$ cat src/rtl/qsys_sysid_pkg.sv
// Shared constants for the system-ID register block: the word address map,
// the CONTROL bit positions and a byte-lane merge helper.
package qsys_sysid_pkg;

  localparam int unsigned DATA_W = 32;
  localparam int unsigned ADDR_W = 3;
  localparam int unsigned BE_W   = DATA_W / 8;

  localparam logic [ADDR_W-1:0] ADDR_ID        = 3'd0;
  localparam logic [ADDR_W-1:0] ADDR_TIMESTAMP = 3'd1;
  localparam logic [ADDR_W-1:0] ADDR_VERSION   = 3'd2;
  localparam logic [ADDR_W-1:0] ADDR_SCRATCH   = 3'd3;
  localparam logic [ADDR_W-1:0] ADDR_UPTIME_LO = 3'd4;
  localparam logic [ADDR_W-1:0] ADDR_UPTIME_HI = 3'd5;
  localparam logic [ADDR_W-1:0] ADDR_CLK_FREQ  = 3'd6;
  localparam logic [ADDR_W-1:0] ADDR_CONTROL   = 3'd7;

  localparam int unsigned CTRL_CLEAR_BIT  = 0;
  localparam int unsigned CTRL_FREEZE_BIT = 1;

  // Replace only the byte lanes whose enable bit is set.
  function automatic logic [DATA_W-1:0] merge_bytes(
    input logic [DATA_W-1:0] cur,
    input logic [DATA_W-1:0] wdata,
    input logic [BE_W-1:0]   be
  );
    logic [DATA_W-1:0] res;
    res = cur;
    for (int n = 0; n < BE_W; n++) begin
      if (be[n]) begin
        res[8*n +: 8] = wdata[8*n +: 8];
      end
    end
    return res;
  endfunction

endpackage

$ cat src/rtl/qsys_sysid_regs_if.sv
// Avalon-MM slave bus for the system-ID block: fixed read latency of one
// cycle, no waitrequest.
interface qsys_sysid_regs_if;
  import qsys_sysid_pkg::*;

  // Handshake: read/write are single-cycle strobes sampled on every rising
  // edge and always accepted (no back-pressure). readdatavalid is high for
  // exactly the one cycle after each accepted read; readdata holds otherwise.
  logic [ADDR_W-1:0] address;
  logic              read;
  logic              write;
  logic [DATA_W-1:0] writedata;
  logic [BE_W-1:0]   byteenable;
  logic [DATA_W-1:0] readdata;
  logic              readdatavalid;

  modport master (
    output address, read, write, writedata, byteenable,
    input  readdata, readdatavalid
  );

  modport slave (
    input  address, read, write, writedata, byteenable,
    output readdata, readdatavalid
  );

endinterface

$ cat src/rtl/qsys_sysid_uptime.sv
// Free-running uptime counter with clear/freeze control and a shadow copy of
// the upper bits captured when the low word is read.
module qsys_sysid_uptime #(
  parameter int CNT_W = 64
) (
  input  logic             clock,
  input  logic             reset,
  input  logic             clear,
  input  logic             freeze,
  input  logic             snap,
  output logic [31:0]      count,
  output logic [CNT_W-33:0] shadow
);

  logic [CNT_W-1:0]  count_q;
  logic [CNT_W-1:0]  count_d;
  logic [CNT_W-33:0] shadow_q;
  logic [CNT_W-33:0] shadow_d;

  // Clear wins over freeze and increment; the snapshot always sees the
  // value from before this edge, so a read racing a clear gets the old count.
  always_comb begin
    count_d  = count_q;
    shadow_d = shadow_q;
    if (clear) begin
      count_d = '0;
    end else if (!freeze) begin
      count_d = count_q + {{(CNT_W-1){1'b0}}, 1'b1};
    end
    if (snap) begin
      shadow_d = count_q[CNT_W-1:32];
    end
  end

  always_ff @(posedge clock) begin
    if (reset) begin
      count_q  <= '0;
      shadow_q <= '0;
    end else begin
      count_q  <= count_d;
      shadow_q <= shadow_d;
    end
  end

  assign count  = count_q[31:0];
  assign shadow = shadow_q;

endmodule

$ cat src/rtl/qsys_sysid_regs.sv
// System identification register block: constant ID words, a scratch word,
// a 64-bit-capable uptime counter and a control word, on an Avalon-MM slave.
module qsys_sysid_regs
  import qsys_sysid_pkg::*;
#(
  parameter logic [31:0] SYSTEM_ID   = 32'h0000_0000,
  parameter logic [31:0] TIMESTAMP   = 32'h0000_0000,
  parameter logic [31:0] VERSION     = 32'h0001_0000,
  parameter logic [31:0] CLK_FREQ_HZ = 32'd50_000_000,
  parameter int          CNT_W       = 64
) (
  input logic               clock,
  input logic               reset,
  qsys_sysid_regs_if.slave  bus
);

  logic [DATA_W-1:0] scratch_q, scratch_d;
  logic              freeze_q, freeze_d;
  logic [DATA_W-1:0] rdata_q, rdata_d;
  logic              rvalid_q, rvalid_d;

  logic [DATA_W-1:0] rd_mux;
  logic              ctrl_wr;
  logic              clear;
  logic              snap;
  logic [31:0]       up_count;
  logic [CNT_W-33:0] up_shadow;

  assign ctrl_wr = bus.write && (bus.address == ADDR_CONTROL) && bus.byteenable[0];
  assign clear   = ctrl_wr && bus.writedata[CTRL_CLEAR_BIT];
  assign snap    = bus.read && (bus.address == ADDR_UPTIME_LO);

  qsys_sysid_uptime #(
    .CNT_W (CNT_W)
  ) u_uptime (
    .clock  (clock),
    .reset  (reset),
    .clear  (clear),
    .freeze (freeze_q),
    .snap   (snap),
    .count  (up_count),
    .shadow (up_shadow)
  );

  // Read mux sees only registered state, so a same-cycle write is not visible.
  always_comb begin
    rd_mux = '0;
    case (bus.address)
      ADDR_ID:        rd_mux = SYSTEM_ID;
      ADDR_TIMESTAMP: rd_mux = TIMESTAMP;
      ADDR_VERSION:   rd_mux = VERSION;
      ADDR_SCRATCH:   rd_mux = scratch_q;
      ADDR_UPTIME_LO: rd_mux = up_count;
      ADDR_UPTIME_HI: rd_mux = 32'(up_shadow);
      ADDR_CLK_FREQ:  rd_mux = CLK_FREQ_HZ;
      ADDR_CONTROL:   rd_mux[CTRL_FREEZE_BIT] = freeze_q;
      default:        rd_mux = '0;
    endcase
  end

  always_comb begin
    scratch_d = scratch_q;
    freeze_d  = freeze_q;
    rvalid_d  = bus.read;
    rdata_d   = rdata_q;
    if (bus.read) begin
      rdata_d = rd_mux;
    end
    if (bus.write && (bus.address == ADDR_SCRATCH)) begin
      scratch_d = merge_bytes(scratch_q, bus.writedata, bus.byteenable);
    end
    if (ctrl_wr) begin
      freeze_d = bus.writedata[CTRL_FREEZE_BIT];
    end
  end

  always_ff @(posedge clock) begin
    if (reset) begin
      scratch_q <= '0;
      freeze_q  <= 1'b0;
      rdata_q   <= '0;
      rvalid_q  <= 1'b0;
    end else begin
      scratch_q <= scratch_d;
      freeze_q  <= freeze_d;
      rdata_q   <= rdata_d;
      rvalid_q  <= rvalid_d;
    end
  end

  assign bus.readdata      = rdata_q;
  assign bus.readdatavalid = rvalid_q;

endmodule

$ cat src/flat_wrapper.sv
// flat-port wrapper written by rule: the top's interface ports become plain ports
module qsys_sysid_regs_flat import qsys_sysid_pkg::*;
#(
  parameter logic [31:0] SYSTEM_ID   = 32'h0000_0000,
  parameter logic [31:0] TIMESTAMP   = 32'h0000_0000,
  parameter logic [31:0] VERSION     = 32'h0001_0000,
  parameter logic [31:0] CLK_FREQ_HZ = 32'd50_000_000,
  parameter int          CNT_W       = 64
)
  (clock, reset, bus_address, bus_read, bus_write, bus_writedata, bus_byteenable, bus_readdata, bus_readdatavalid);
  qsys_sysid_regs_if bus_i ();
  input logic clock;
  input logic reset;
  input wire logic [$bits(bus_i.address)-1:0] bus_address;
  input wire logic [$bits(bus_i.read)-1:0] bus_read;
  input wire logic [$bits(bus_i.write)-1:0] bus_write;
  input wire logic [$bits(bus_i.writedata)-1:0] bus_writedata;
  input wire logic [$bits(bus_i.byteenable)-1:0] bus_byteenable;
  output wire logic [$bits(bus_i.readdata)-1:0] bus_readdata;
  output wire logic [$bits(bus_i.readdatavalid)-1:0] bus_readdatavalid;
  assign bus_i.address = bus_address;
  assign bus_i.read = bus_read;
  assign bus_i.write = bus_write;
  assign bus_i.writedata = bus_writedata;
  assign bus_i.byteenable = bus_byteenable;
  assign bus_readdata = bus_i.readdata;
  assign bus_readdatavalid = bus_i.readdatavalid;
  qsys_sysid_regs #(.SYSTEM_ID(SYSTEM_ID), .TIMESTAMP(TIMESTAMP), .VERSION(VERSION), .CLK_FREQ_HZ(CLK_FREQ_HZ), .CNT_W(CNT_W)) u_core (.clock(clock), .reset(reset), .bus(bus_i));
endmodule
$ cat config.mk
export PLATFORM = ihp-sg13g2
export DESIGN_NAME = qsys_sysid_regs_flat
export DESIGN_NICKNAME = d
export VERILOG_FILES = /design/src/rtl/qsys_sysid_pkg.sv /design/src/rtl/qsys_sysid_regs_if.sv /design/src/rtl/qsys_sysid_uptime.sv /design/src/rtl/qsys_sysid_regs.sv /design/src/flat_wrapper.sv
export SDC_FILE = /design/constraint.sdc
export NUM_CORES = 1
export LEC_CHECK = 0
export BUFFER_PORTS_ARGS = -buffer_cell sg13g2_buf_4
export CORE_MARGIN = 25
export CORE_UTILIZATION = 45
export DETAILED_ROUTE_END_ITERATION = 8
export SLEW_MARGIN = 25
export SYNTH_ARGS = -nofsm -noshare
export SYNTH_HDL_FRONTEND = slang
export SYNTH_SLANG_ARGS = --single-unit
$ cat constraint.sdc
create_clock -name clock -period 1.85 [get_ports clock]
set_input_delay 0.37 -clock clock [delete_from_list [all_inputs] [get_ports clock]]
set_output_delay 0.37 -clock clock [all_outputs]
set_load 0.03 [all_outputs]
Word-level counts from Yosys, hierarchy flattened
Index checks and enable logic that the tools add are counted.
- bits in registers: 162
- input port bits: 43
- output and inout port bits: 33
- logic and storage cells: 32
- add/sub/neg operators: 1
- eq/ne operators: 7
- multiplexer cells: 3
- reduce and logical (&&, ||, !) cells: 12
- operator list (kind ; number):
    $pmux 30 s5 ; 1
    $add 64x1->64 const B ; 1
    $eq 3x3->1 const B ; 4
    $reduce_and 2->1 ; 4
    $eq 3x2->1 const B ; 2
    $logic_and 1x1->1 ; 5
    $pmux 1 s5 ; 1
    $reduce_or 4->1 ; 1
    $eq 3x1->1 const B ; 1
    $logic_not 3->1 ; 1
    $pmux 1 s3 ; 1
    $reduce_or 2->1 ; 1

Depth between registers and ports, before layout
Gate-level depths: netlist of run 1.
- word-level depth: 5
- mapped depth: 9
- gate-level depth less buffers: 5

Hierarchy
A second synthesis of run 1 with hierarchy kept.
- cells, all modules: 885
- area total of the unflattened synthesis: 15405.3 um^2
- modules (own cells, without submodules) (module ; instances ; cells each ; area each (um^2) ; sequential area each (um^2)):
    qsys_sysid_uptime ; 1 ; 571 ; 9193.6 ; 4702.9
    qsys_sysid_regs ; 1 ; 314 ; 6211.7 ; 3233.3

Least setup slack after synthesis of run 1
No wires, ideal clock.
- kind: input-to-reg
- start point: input bus_address[0]
- end point: register u_core.u_uptime.count_q[10]
- library setup time: 0.120 ns
- arrival time: 1.246 ns
- required time: 1.730 ns
- setup slack: 0.484 ns
- cell stages on the path: 8
- buffers on the path: 4
- path through: buf_4 nand3_1 nor3_1 or2_1 buf_2 buf_2 buf_2 nor2_1
- longest elaborated chain between the ends: 5
- RTL lines (element ; line ; source):
    start, declared ; flat_wrapper.sv:14 ; input wire logic [$bits(bus_i.address)-1:0] bus_address;
    $eq 3x3->1 ; qsys_sysid_regs.sv:29 ; assign ctrl_wr = bus.write && (bus.address == ADDR_CONTROL) && bus.byteenable[0];
    $logic_and 1x1->1 (2 in a row) ; qsys_sysid_regs.sv:29 ;
    $logic_and 1x1->1 ; qsys_sysid_regs.sv:30 ; assign clear = ctrl_wr && bus.writedata[CTRL_CLEAR_BIT];
    $reduce_or 2->1 (no source line) ; -- ;
    end signal, assigned ; qsys_sysid_uptime.sv:40 ; count_q <= count_d;
    end, declared ; qsys_sysid_uptime.sv:15 ; logic [CNT_W-1:0] count_q;
No other way between the ends.
A chain may end at the register's enable or synchronous reset.

Worst setup path after layout of run 1
- start point: register u_core.u_uptime.count_q[11]
- end point: register u_core.u_uptime.count_q[55]
- longest elaborated chain between the ends: 1
- RTL lines (element ; line ; source):
    $add 64x1->64 ; qsys_sysid_uptime.sv:28 ; count_d = count_q + {{(CNT_W-1){1'b0}}, 1'b1};
No other way between the ends.

==> results of run 1 <==
-- routing by layer --
metal / GRT usage (%) / vias to the layer above
Metal5: 0 / -
Metal4: 0 / 0
Metal3: 13.1 / 80
Metal2: 17.1 / 3115
Metal1: - / 3846
-- layout make-up --
class,instances,share of cell area (%)
Multi-Input combinational cell,690,34.3
Sequential cell,162,41.2
Timing Repair Buffer,176,9.81
Clock inverter,2,0.0565
Inverter,28,0.800
Clock buffer,49,7.80
Tie cell,162,6.10
-- critical path: stages, from the launching register on --
cell,delay [ps]
sg13g2_dfrbpq_1,240
sg13g2_nand4_1,250
sg13g2_nor3_2,240
sg13g2_nand3_1,300
sg13g2_buf_1,170
sg13g2_nor3_1,160
sg13g2_mux2_1,190
-- per-stage QoR --
step	instances	area, sq um
floorplan	1128	16600
global placement	1218	17800
detailed placement	1218	17800
CTS	1269	19300
global route	1269	19300
finish	1269	19300
-- cell usage in the layout, fill, tap and decap left out, drive strengths merged --
| cell | synthesis | routed |
|---|---|---|
| or3 | 15 | 15 |
| nor4 | 9 | 9 |
| xor2 | 17 | 17 |
| tiehi | 1 | 162 |
| nand3b | 16 | 16 |
| nand2 | 146 | 146 |
| a21o | 2 | 2 |
| nor2b | 33 | 33 |
| or2 | 3 | 3 |
| mux2 | 26 | 26 |
| or4 | 2 | 2 |
| nor2 | 92 | 92 |
| nand2b | 10 | 10 |
| and3 | 4 | 4 |
| nor3 | 22 | 22 |
| nand4 | 28 | 28 |
| inv | 28 | 30 |
| nand3 | 24 | 24 |
| and2 | 30 | 30 |
| dfrbpq | 162 | 162 |
| and4 | 4 | 4 |
| a221oi | 3 | 3 |
| buf | 86 | 225 |
| a21oi | 111 | 111 |
| xnor2 | 15 | 15 |
| o21ai | 48 | 48 |
| a22oi | 30 | 30 |
-- where the power goes --
group	switching (W)	total, W	internal, W
registers	0.0000198	0.00482	0.00480
logic	0.000227	0.000392	0.000165
clock network	0.00115	0.00371	0.00257
total	0.00139	0.00893	0.00754
-- kinds of logic (layout without fill, tap and decap cells) --
kind of cell / count (synthesis) / count (layout) / synth area share (%)
AND/OR/NAND/NOR: 438 / 438 / 24.8
AO/OA/AOI/OAI: 194 / 194 / 11.9
flip-flops: 162 / 162 / 51.3
buffers and inverters: 114 / 255 / 5.97
XOR/XNOR: 32 / 32 / 3.00
multiplexers: 26 / 26 / 3.05
other: 1 / 162 / 0.0469
-- how the worst max path moves through the flow --
| stage | slack, ps | startpoint | cells past startpoint | end |
|---|---|---|---|---|
| 6_report | 170 | u_core.u_uptime.count_q[11]$_SDFFE_PP0N_ | 6 | u_core.u_uptime.count_q[55]$_SDFFE_PP0N_ |
| 5_1_grt | 50 | u_core.u_uptime.count_q[11]$_SDFFE_PP0N_ | 6 | u_core.u_uptime.count_q[55]$_SDFFE_PP0N_ |
| 4_1_cts | 210 | u_core.u_uptime.count_q[11]$_SDFFE_PP0N_ | 6 | u_core.u_uptime.count_q[55]$_SDFFE_PP0N_ |
| 3_5_place_dp | 220 | u_core.u_uptime.count_q[11]$_SDFFE_PP0N_ | 6 | u_core.u_uptime.count_q[55]$_SDFFE_PP0N_ |
| 3_3_place_gp | 230 | u_core.u_uptime.count_q[29]$_SDFFE_PP0N_ | 7 | u_core.u_uptime.count_q[39]$_SDFFE_PP0N_ |
| 2_1_floorplan | 480 | bus_address[0] | 8 | u_core.u_uptime.count_q[10]$_SDFFE_PP0N_ |
-- flip-flops by register name, indices dropped and copies added, names as in the netlist --
signal and count:
u_core.bus.readdatavalid 1, u_core.u_uptime.shadow 32, u_core.bus.readdata 32, u_core.u_uptime.count_q 64, u_core.scratch_q 32, u_core.freeze_q 1
==> results by group, run 1 <==
Clock tree
  • Quantity of hold-fixing buffers added after cts: 0
  • Post CTS Setup Buffer Count: 0
  • Maximum level of the CTS H-tree: 5
  • Buffers from clock root to sink, at most: 3
  • Skew-Pair Late Insertion Delay: approximately 370 ps
  • Post-cts sizing count: 0
  • CTS tree: built
  • Clock-pin slew reported for the worst setup and hold paths after clock tree synthesis: about 30 ps
  • CTS Root Cell: sg13g2_buf_8
  • Sink Count: around 160
  • TritonCTS Buffers: slightly below 50

Global route
  • Number of global-route vias before repair: 7441
  • Largest net degree at the start of global routing: 17
  • Number of antenna violations at the first check in global routing: 0
  • GRT overflow: 0
  • Wire length of the first global-routing pass: 47.8 mm
  • Total global-route track usage: approximately 7.5%

Timing
  • Final-report setup violation count: 0
  • Number of max-fanout violations in the final report: 1
  • Unrepaired setup endpoints after global routing: false
  • Tcrit/Tclk final: approximately nine tenths
  • Final Max Tran Viols: 0
  • Setup ws final: roughly 170 ps
  • Worst rel slew slack: a little over four fifths
  • Setup TNS: 0 ps
  • Shortest period the worst path allows: approximately 1700 ps
  • Clock tree skew after final layout: 12.8 ps
  • Final hold slack: between 150 and 200 ps
  • Hold violation total from the final report: 0
  • Max frequency: around 0.60 GHz
  • Worst Tran Pin Value: ~400 ps

Floorplanning
  • Horizontal die dimension: ~240 um
  • Starting density of the core: a little under half
  • Total number of placement rows: 48
  • Number of placed I/O pins: 76
  • Placeable core region: about 34000 sq um
  • Total Die Area: approximately 55000 sq um
  • Die span in y: around 240 um
  • Tap Count: 0

Placement
  • Count of port buffers added during placement: 75
  • Final weighted congestion of routability-driven global placement: between 0.5 and 0.6
  • HPWL Detailed: approximately 24 mm
  • Pre-CTS setup slack: roughly 220 ps

Route
  • Metal2 Routed Length: between 15 and 20 mm
  • Routed via count: 7041
  • Initial DRC count: slightly below 300
  • Routed Metal3 length: around 15 mm
  • 1st-pass router iterations: 4
  • Antenna Nets Post-Route: 0
  • Average via count per standard cell: roughly 5.5
  • DRC: 0
  • Post-detailed-route wirelength per cell: roughly 24 um
  • Routed wire length on Metal4: around 530 um
  • Routed Wire Length: slightly above 30 mm
  • Top routing layer used: Metal4

Setup path
  • Number of cells on the worst reg-to-reg path: 6
  • Class of the most critical setup path: register to register
  • CP Launch Type: register
  • Critical register-to-register path startpoint: u_core.u_uptime.count_q[11]$_SDFFE_PP0N_
  • Critical path data arrival time: 1930 ps
  • Worst Setup End Kind: register
  • Required time at the endpoint of the critical path: about 2100 ps
  • Reg2reg end: u_core.u_uptime.count_q[55]$_SDFFE_PP0N_
  • Worst Path Max Fanout: 7
  • Slack of the worst reg-to-reg path: 170 ps

Status
  • Outcome: finished with violations
  • Failing checks: fanout limit

Synth
  • Synthesized cell area: ~15000 sq um
  • Cell variety after synth: 37
  • Dominant cell by count in the synthesized netlist: sg13g2_dfrbpq_1
  • Top cell type by total area after synthesis: sg13g2_dfrbpq_1
  • Share of synthesized area occupied by flip-flops and latches: just over 50%
  • Average footprint of a synthesized cell: 16.0 sq um
  • Synth Register Bits: roughly 160
  • Number of warnings printed during yosys synthesis: 1
  • Largest cells by area after synthesis: sg13g2_dfrbpq_1, sg13g2_nand2_1, sg13g2_a21oi_1
  • Share of the synthesized area in the top cell type: 51.3%
  • Gate count of the mapped netlist: between 900 and 1000
  • Primary flip-flop cell chosen by synthesis mapping: sg13g2_dfrbpq_1
  • Post-synth top cells: sg13g2_dfrbpq_1, sg13g2_nand2_1, sg13g2_a21oi_1

Finish
  • Fin nets: about 1300
  • FF+latch area: roughly 7900 sq um
  • Area of the multi-input gates: ~6600 sq um
  • Area Growth Syn to Fin: 24.6%
  • Number of filler instances in the final layout: approximately 1900
  • Share of layout cells above drive strength 1: around 11%
  • Number of diodes added for antenna fixing: 0
  • Final design utilization: between 50% and 60%

Pwr
  • Leak: around 1000 nW
  • Power consumption: between 0.008 and 0.009 W
  • Power density over the cells: 463 nW/um^2
  • Worst vdd ir: roughly 0.014 V

Worst hold path
  • Hold depth: 3
  • HP Class: input pin to register
  • Start point of the worst min-delay path: bus_writedata[7]
  • WHS Endpoint: u_core.scratch_q[7]$_SDFFE_PP0P_

Flow run
  • Number of max-capacitance violations reported: 0
Power figures use the tool's default switching activity.
==> run 2: changes to the inputs <==
Settings changed: CAP_MARGIN set to 20, CORE_UTILIZATION 45 to 60, PLACE_DENSITY set to 0.83.
==> run 2 against run 1 <==
Effect of this change:
- the flow still finishes with violations (fanout limit)
- global-route usage up 1.9 points
- power up 0.25%
- worst hold slack better by 8.1 ps
- register-to-register slack better by 20 ps
- sequential cell count unchanged
- worst setup slack better by 24 ps
- clock-buffer cell count unchanged
- clock power about the same
- sequential share of layout area up 0.16 points
- cell count down 0.47%
- largest cell class unchanged
==> results by group, run 2 (synthesized netlist as in run 1, its figures left out) <==
Worst hold path
  • Start point of the worst min-delay path: bus_writedata[8]
  • Hold depth: 3 (unchanged)
  • WHS Endpoint: u_core.scratch_q[8]$_SDFFE_PP0P_
  • HP Class: input pin to register

Floorplanning
  • Tap Count: 0 (unchanged)
  • Horizontal die dimension: 211 um (-11%)
  • Total number of placement rows: 42 (-13%)
  • Placeable core region: 25400 sq um (-24%)
  • Total Die Area: 44300 sq um (-20%)
  • Die span in y: 211 um (-11%)
  • Number of placed I/O pins: 76 (unchanged)
  • Starting density of the core: 61.0% (+15 points)

Pwr
  • Power consumption: 0.00895 W (+0.25%)
  • Register share of total power: 53.9% (about the same)
  • Power density over the cells: 466 nW/um^2 (+0.63%)
  • Psw: 0.00142 W (+2.0%)
  • Leak: 516 nW (-47%)
  • Worst vdd ir: 0.00879 V (-37%)
  • Logic pwr share: 4.4% (about the same)
  • Net switching fraction of the power: 15.9% (+0.27 points)
  • Cell-internal power: 0.00753 W (about the same)
  • Clock share of power: 41.7% (about the same)

Finish
  • Area Growth Syn to Fin: 24.1%
  • Commonest cells after routing, fill and taps aside: sg13g2_dfrbpq_1, sg13g2_tiehi, sg13g2_nand2_1, sg13g2_a21oi_1, sg13g2_nor2_1
  • Final design utilization: 75.7% (+18 points)
  • Share of layout cells above drive strength 1: 11.4% (+0.21 points)
  • Final non-filler cell total: 1263 (-0.47%)
  • Most flop-heavy register: u_core.u_uptime.count_q
  • Number of diodes added for antenna fixing: 0 (unchanged)
  • Fin nets: 1306 (-0.46%)
  • Max FFs per register: 64 (unchanged)

Global route
  • GRT overflow: 0 (unchanged)
  • Number of antenna violations at the first check in global routing: 0 (unchanged)
  • Wire length of the first global-routing pass: 48.7 mm (+1.8%)
  • Largest net degree at the start of global routing: 17 (unchanged)
  • Total global-route track usage: 9.35% (+1.9 points)
  • Number of global-route vias before repair: 7368 (-0.98%)

Clock tree
  • Quantity of hold-fixing buffers added after cts: 0 (unchanged)
  • CTS Root Cell: sg13g2_buf_8
  • Post-cts sizing count: 0 (unchanged)
  • Post CTS Setup Buffer Count: 0 (unchanged)
  • Maximum level of the CTS H-tree: 5 (unchanged)
  • Buffers from clock root to sink, at most: 3 (unchanged)
  • Skew-Pair Late Insertion Delay: 370 ps (about the same)
  • CTS tree: built
  • TritonCTS Buffers: 49 (unchanged)
  • Sink Count: 162 (unchanged)
  • Clock-pin slew reported for the worst setup and hold paths after clock tree synthesis: 30 ps (about the same)

Timing
  • Setup TNS: 0 ps (unchanged)
  • Clock tree skew after final layout: 5.92 ps (-6.89 ps)
  • Max frequency: 0.604 GHz (+1.4%)
  • Shortest period the worst path allows: 1660 ps (-23.9 ps)
  • Worst rel slew slack: 85.3% (+1.6 points)
  • Unrepaired setup endpoints after global routing: false
  • Worst Tran Pin Value: 368 ps (-39.7 ps)
  • Final-report setup violation count: 0 (unchanged)
  • Tcrit/Tclk final: 89.5% (-1.3 points)
  • Number of max-fanout violations in the final report: 1 (unchanged)
  • Final Max Tran Viols: 0 (unchanged)
  • Hold violation total from the final report: 0 (unchanged)

Status
  • Failing checks: fanout limit
  • Outcome: finished with violations

Placement
  • Number of placed cells counting well taps: 1212 (-0.49%)
  • Count of port buffers added during placement: 75 (unchanged)
  • HPWL Detailed: 23.6 mm (-3.6%)
  • Final weighted congestion of routability-driven global placement: 0.528 (+2.1%)

Route
  • Routed Wire Length: 31.4 mm (+2.2%)
  • 1st-pass router iterations: 5 (+1)
  • Antenna Nets Post-Route: 0 (unchanged)
  • DRC: 0 (unchanged)
  • Initial DRC count: 516 (+75%)
  • Post-detailed-route wirelength per cell: 24.8 um (+2.7%)
  • Routed via count: 7419 (+5.4%)
  • Average via count per standard cell: 5.87 (+5.9%)

Setup path
  • Critical path data arrival time: 1890 ps (-40 ps)
  • Slack of the worst reg-to-reg path: 190 ps (+20 ps)
  • Critical register-to-register path startpoint: u_core.u_uptime.count_q[45]$_SDFFE_PP0N_
  • Reg2reg end: u_core.u_uptime.count_q[63]$_SDFFE_PP0N_
  • Delay of the slowest cell on the worst path: 370 ps (+70 ps)
  • List of cells traversed by the critical path: nand4_1 > nor4_1 > nand4_1 > or3_1 > a21oi_1
  • Required time at the endpoint of the critical path: 2090 ps (about the same)
  • Class of the most critical setup path: register to register
  • Worst Path Max Fanout: 7 (unchanged)
  • Cell with the largest stage delay on the worst path: sg13g2_nand4_1
  • Bufs and invs on worst path: 0 (-1)
  • Worst Setup End Kind: register
  • Crit path top cell by count: sg13g2_nand4_1
  • Number of cells on the worst reg-to-reg path: 5 (-1)
  • Crit path max-delay family: simple AND/OR/NAND/NOR gates
  • CP Launch Type: register

Flow run
  • Number of max-capacitance violations reported: 0 (unchanged)
-- run 2: changes by cell type in the layout (fill, tap and decap cells not counted) --
cell          delta
sg13g2_buf_1     -8
sg13g2_buf_2     +3
sg13g2_buf_4     +2
sg13g2_buf_8     -3
-- run 2: final cells by class --
type	instances	area, sq um
clock buffers	49	1500
flip-flops and latches	162	7940
fillers	1033	6170
tie cells	162	1180
inverters	28	154
repair buffers	170	1820
clock inverters	2	10.9
multi-input cells	690	6600
-- run 2: per-stage QoR --
| step | hold WS [ps] | worst slack (ps) | cell area (sq um) |
|---|---|---|---|
| final | 170 | 194 | 19200 |
| after CTS | 149 | 220 | 19200 |
| after detailed placement | 292 | 180 | 17700 |
| after floorplan | 277 | 484 | 16600 |
| after global routing | 140 | 51.1 | 19200 |
| after global placement | 284 | 254 | 17700 |
-- run 2: per-layer routing --
metal | routed length, um | vias to the layer above | GRT usage (%) | part of all wire (%)
Metal1 | - | 3836 | - | -
Metal2 | 16300 | 3369 | 23.5 | 52
Metal3 | 13900 | 212 | 14.8 | 44
Metal4 | 1170 | 2 | 0.0393 | 3.7
Metal5 | 9 | - | 0 | 0.029
-- run 2: worst reg2reg max path, stage delays in order (launching register included) --
cell	delay, ps
sg13g2_dfrbpq_1	250
sg13g2_nand4_1	290
sg13g2_nor4_1	300
sg13g2_nand4_1	370
sg13g2_or3_1	220
sg13g2_a21oi_1	90
-- run 2: how the worst max path moves through the flow --
stage,start,end,cells after the start
2_1_floorplan,bus_address[0],u_core.u_uptime.count_q[10]$_SDFFE_PP0N_,8
3_3_place_gp,u_core.u_uptime.count_q[22]$_SDFFE_PP0N_,u_core.u_uptime.count_q[55]$_SDFFE_PP0N_,6
3_5_place_dp,bus_address[1],u_core.u_uptime.shadow[8]$_SDFFE_PP0P_,7
4_1_cts,u_core.u_uptime.count_q[46]$_SDFFE_PP0N_,u_core.u_uptime.count_q[63]$_SDFFE_PP0N_,5
5_1_grt,u_core.u_uptime.count_q[46]$_SDFFE_PP0N_,u_core.u_uptime.count_q[63]$_SDFFE_PP0N_,5
6_report,u_core.u_uptime.count_q[45]$_SDFFE_PP0N_,u_core.u_uptime.count_q[63]$_SDFFE_PP0N_,5
-- run 2: power by group through the flow --
stage                     sequential (W)  clock (W)  combinational [W]
after global placement           0.00486          0           0.000377
after global routing             0.00483    0.00390           0.000433
final                            0.00482    0.00373           0.000396
after detailed placement         0.00486          0           0.000383
after floorplan                  0.00489          0           0.000198
after CTS                        0.00482    0.00374           0.000388
==> run 3: changes to the inputs <==
Settings changed: CELL_PAD_IN_SITES_DETAIL_PLACEMENT set to 0, CELL_PAD_IN_SITES_GLOBAL_PLACEMENT set to 1, CORE_UTILIZATION 60 to 48, GPL_TIMING_DRIVEN set to 0, PLACE_DENSITY 0.83 to not set, PLACE_DENSITY_LB_ADDON set to 0.1.
==> run 3 against run 2 <==
Effect of this change:
- the run still ends with fanout limit unresolved
- final area increased by 2.1%
- power is 0.47% higher
- first-iteration DRC count fell by 34%
- via count down 3.5%
- clock-buffer cell count is the same
- non-clock buffer count rose by 43
- routed wire length increased by 5.4%
- core utilization down 14 points
- global-route usage is 0.93 points lower
- sequential cell count stayed put
- maximum frequency is 3.5% lower
==> results by group, run 3 (synthesized netlist as in run 1, its figures left out) <==
Status
  • Outcome: finished with violations
  • Failing checks: fanout limit

Finish
  • Most flop-heavy register: u_core.u_uptime.count_q
  • Commonest cells after routing, fill and taps aside: sg13g2_dfrbpq_1, sg13g2_tiehi, sg13g2_nand2_1, sg13g2_a21oi_1, sg13g2_buf_1
  • Area Growth Syn to Fin: 26.8%
  • Max FFs per register: 64 (unchanged)
  • Share of layout cells above drive strength 1: 13.2% (+1.8 points)
  • Final non-filler cell total: 1306 (+3.4%)
  • Number of diodes added for antenna fixing: 0 (unchanged)
  • Number of filler instances in the final layout: 1749 (+69%)
  • Fin nets: 1349 (+3.3%)

Setup path
  • Class of the most critical setup path: register to register
  • Worst Setup End Kind: register
  • Worst Path Max Fanout: 8 (+1)
  • Required time at the endpoint of the critical path: 2100 ps (about the same)
  • Critical path data arrival time: 1970 ps (+80 ps)
  • CP Launch Type: register

Timing
  • Unrepaired setup endpoints after global routing: false
  • Setup TNS: 0 ps (unchanged)
  • Worst Tran Pin Value: 502 ps (+134 ps)
  • Worst rel slew slack: 80.0% (-5.3 points)
  • Tcrit/Tclk final: 92.8% (+3.3 points)
  • Hold violation total from the final report: 0 (unchanged)
  • Final-report setup violation count: 0 (unchanged)
  • Clock tree skew after final layout: 9.33 ps (+3.41 ps)
  • Shortest period the worst path allows: 1720 ps (+60.4 ps)
  • Final Max Tran Viols: 0 (unchanged)
  • Number of max-fanout violations in the final report: 1 (unchanged)
  • Max frequency: 0.583 GHz (-3.5%)

Route
  • Post-detailed-route wirelength per cell: 25.3 um (+1.9%)
  • Initial DRC count: 340 (-34%)
  • Routed via count: 7158 (-3.5%)
  • DRC: 0 (unchanged)
  • Average via count per standard cell: 5.48 (-6.7%)
  • 1st-pass router iterations: 4 (-1)
  • Antenna Nets Post-Route: 0 (unchanged)
  • Routed Wire Length: 33.1 mm (+5.4%)

Clock tree
  • Skew-Pair Late Insertion Delay: 370 ps (about the same)
  • CTS Root Cell: sg13g2_buf_8
  • Clock-pin slew reported for the worst setup and hold paths after clock tree synthesis: 30 ps (about the same)
  • TritonCTS Buffers: 49 (unchanged)
  • Sink Count: 162 (unchanged)
  • Buffers from clock root to sink, at most: 3 (unchanged)
  • Maximum level of the CTS H-tree: 5 (unchanged)
  • CTS tree: built

Floorplanning
  • Total number of placement rows: 47 (+12%)
  • Horizontal die dimension: 230 um (+9.0%)
  • Tap Count: 0 (unchanged)
  • Die span in y: 230 um (+9.0%)
  • Placeable core region: 31800 sq um (+25%)
  • Starting density of the core: 48.6% (-12 points)
  • Total Die Area: 52700 sq um (+19%)
  • Number of placed I/O pins: 76 (unchanged)

Global route
  • Total global-route track usage: 8.42% (-0.93 points)
  • Number of global-route vias before repair: 7469 (+1.4%)
  • Wire length of the first global-routing pass: 50.3 mm (+3.4%)
  • GRT overflow: 0 (unchanged)
  • Largest net degree at the start of global routing: 17 (unchanged)
  • Number of antenna violations at the first check in global routing: 0 (unchanged)

Placement
  • HPWL Detailed: 26.1 mm (+11%)
  • Count of port buffers added during placement: 70 (-6.7%)
  • Number of placed cells counting well taps: 1253 (+3.4%)
  • Final weighted congestion of routability-driven global placement: 0.489 (-7.5%)

Pwr
  • Power density over the cells: 459 nW/um^2 (-1.6%)
  • Leak: 856 nW (+66%)
  • Worst vdd ir: 0.0301 V (+240%)

Worst hold path
  • HP Class: input pin to register

Flow run
  • Number of max-capacitance violations reported: 0 (unchanged)
run 3: changes by cell type in the layout (fill, tap and decap cells not counted):
cell / delta
sg13g2_nor3_2: +1
sg13g2_buf_4: +2
sg13g2_nor3_1: -1
sg13g2_buf_2: +23
sg13g2_buf_1: +16
sg13g2_buf_8: +2
run 3: final cells by class:
cell class	count	area (sq um)	area share (%)
Sequential cell	162	7940	40.5
Multi-Input combinational cell	690	6610	33.7
Clock buffer	49	1500	7.67
Timing Repair Buffer	127	1450	7.39
Tie cell	162	1180	6.00
Buffer	86	769	3.92
Inverter	28	154	0.786
Clock inverter	2	10.9	0.0555
run 3: worst max-delay path, stage by stage, from the launching register on:
cell and delay [ps]:
sg13g2_dfrbpq_1 220, sg13g2_nand4_1 140, sg13g2_buf_4 120, sg13g2_nor3_2 260, sg13g2_nand3_1 200, sg13g2_buf_4 120, sg13g2_buf_1 140, sg13g2_nor4_1 200
sg13g2_mux2_1 200
run 3: final timing paths:
check / start / cells after the start / to / slack [ps]
hold / removal: bus_writedata[27] / 3 / u_core.scratch_q[27]$_SDFFE_PP0P_ / 170
setup reg to reg: u_core.u_uptime.count_q[22]$_SDFFE_PP0N_ / 8 / u_core.u_uptime.count_q[51]$_SDFFE_PP0N_ / 130
hold reg to reg: u_core.u_uptime.shadow[2]$_SDFFE_PP0P_ / 2 / u_core.u_uptime.shadow[2]$_SDFFE_PP0P_ / 300
setup / recovery: u_core.u_uptime.count_q[22]$_SDFFE_PP0N_ / 8 / u_core.u_uptime.count_q[51]$_SDFFE_PP0N_ / 130
run 3: power by group:
group / internal [W] / switching [W]
clock: 0.00257 / 0.00119
combinational: 0.000168 / 0.000244
sequential: 0.00480 / 0.0000182
total: 0.00754 / 0.00145
run 3: routing by layer:
metal | track usage [%] | routed length (um) | up-vias
Metal1 | - | - | 3925
Metal2 | 19.4 | 16300 | 3133
Metal3 | 14.7 | 16000 | 100
Metal4 | 0 | 694 | 0
Metal5 | 0 | 0 | -
run 3: repair_timing:
item,in CTS,in global routing
cloned,0,0
resized for setup,5,4
hold endpoints to repair,0,0
setup buffers,1,1
pin swaps,1,2
hold buffers,0,0
endpoints found under the setup margin,38,21
run 3: stage by stage:
stage,instance area (sq um),power [W],util (%),hold WS (ps),setup slack [ps]
detailed placement,18100,0.00527,56.8,290,-697
CTS,19600,0.00902,61.6,140,43.6
global route,19600,0.00923,61.7,131,7.81
finish,19600,0.00899,61.7,166,133
floorplan,16600,0.00509,-,277,484
global placement,17700,0.00524,55.5,286,-6.90
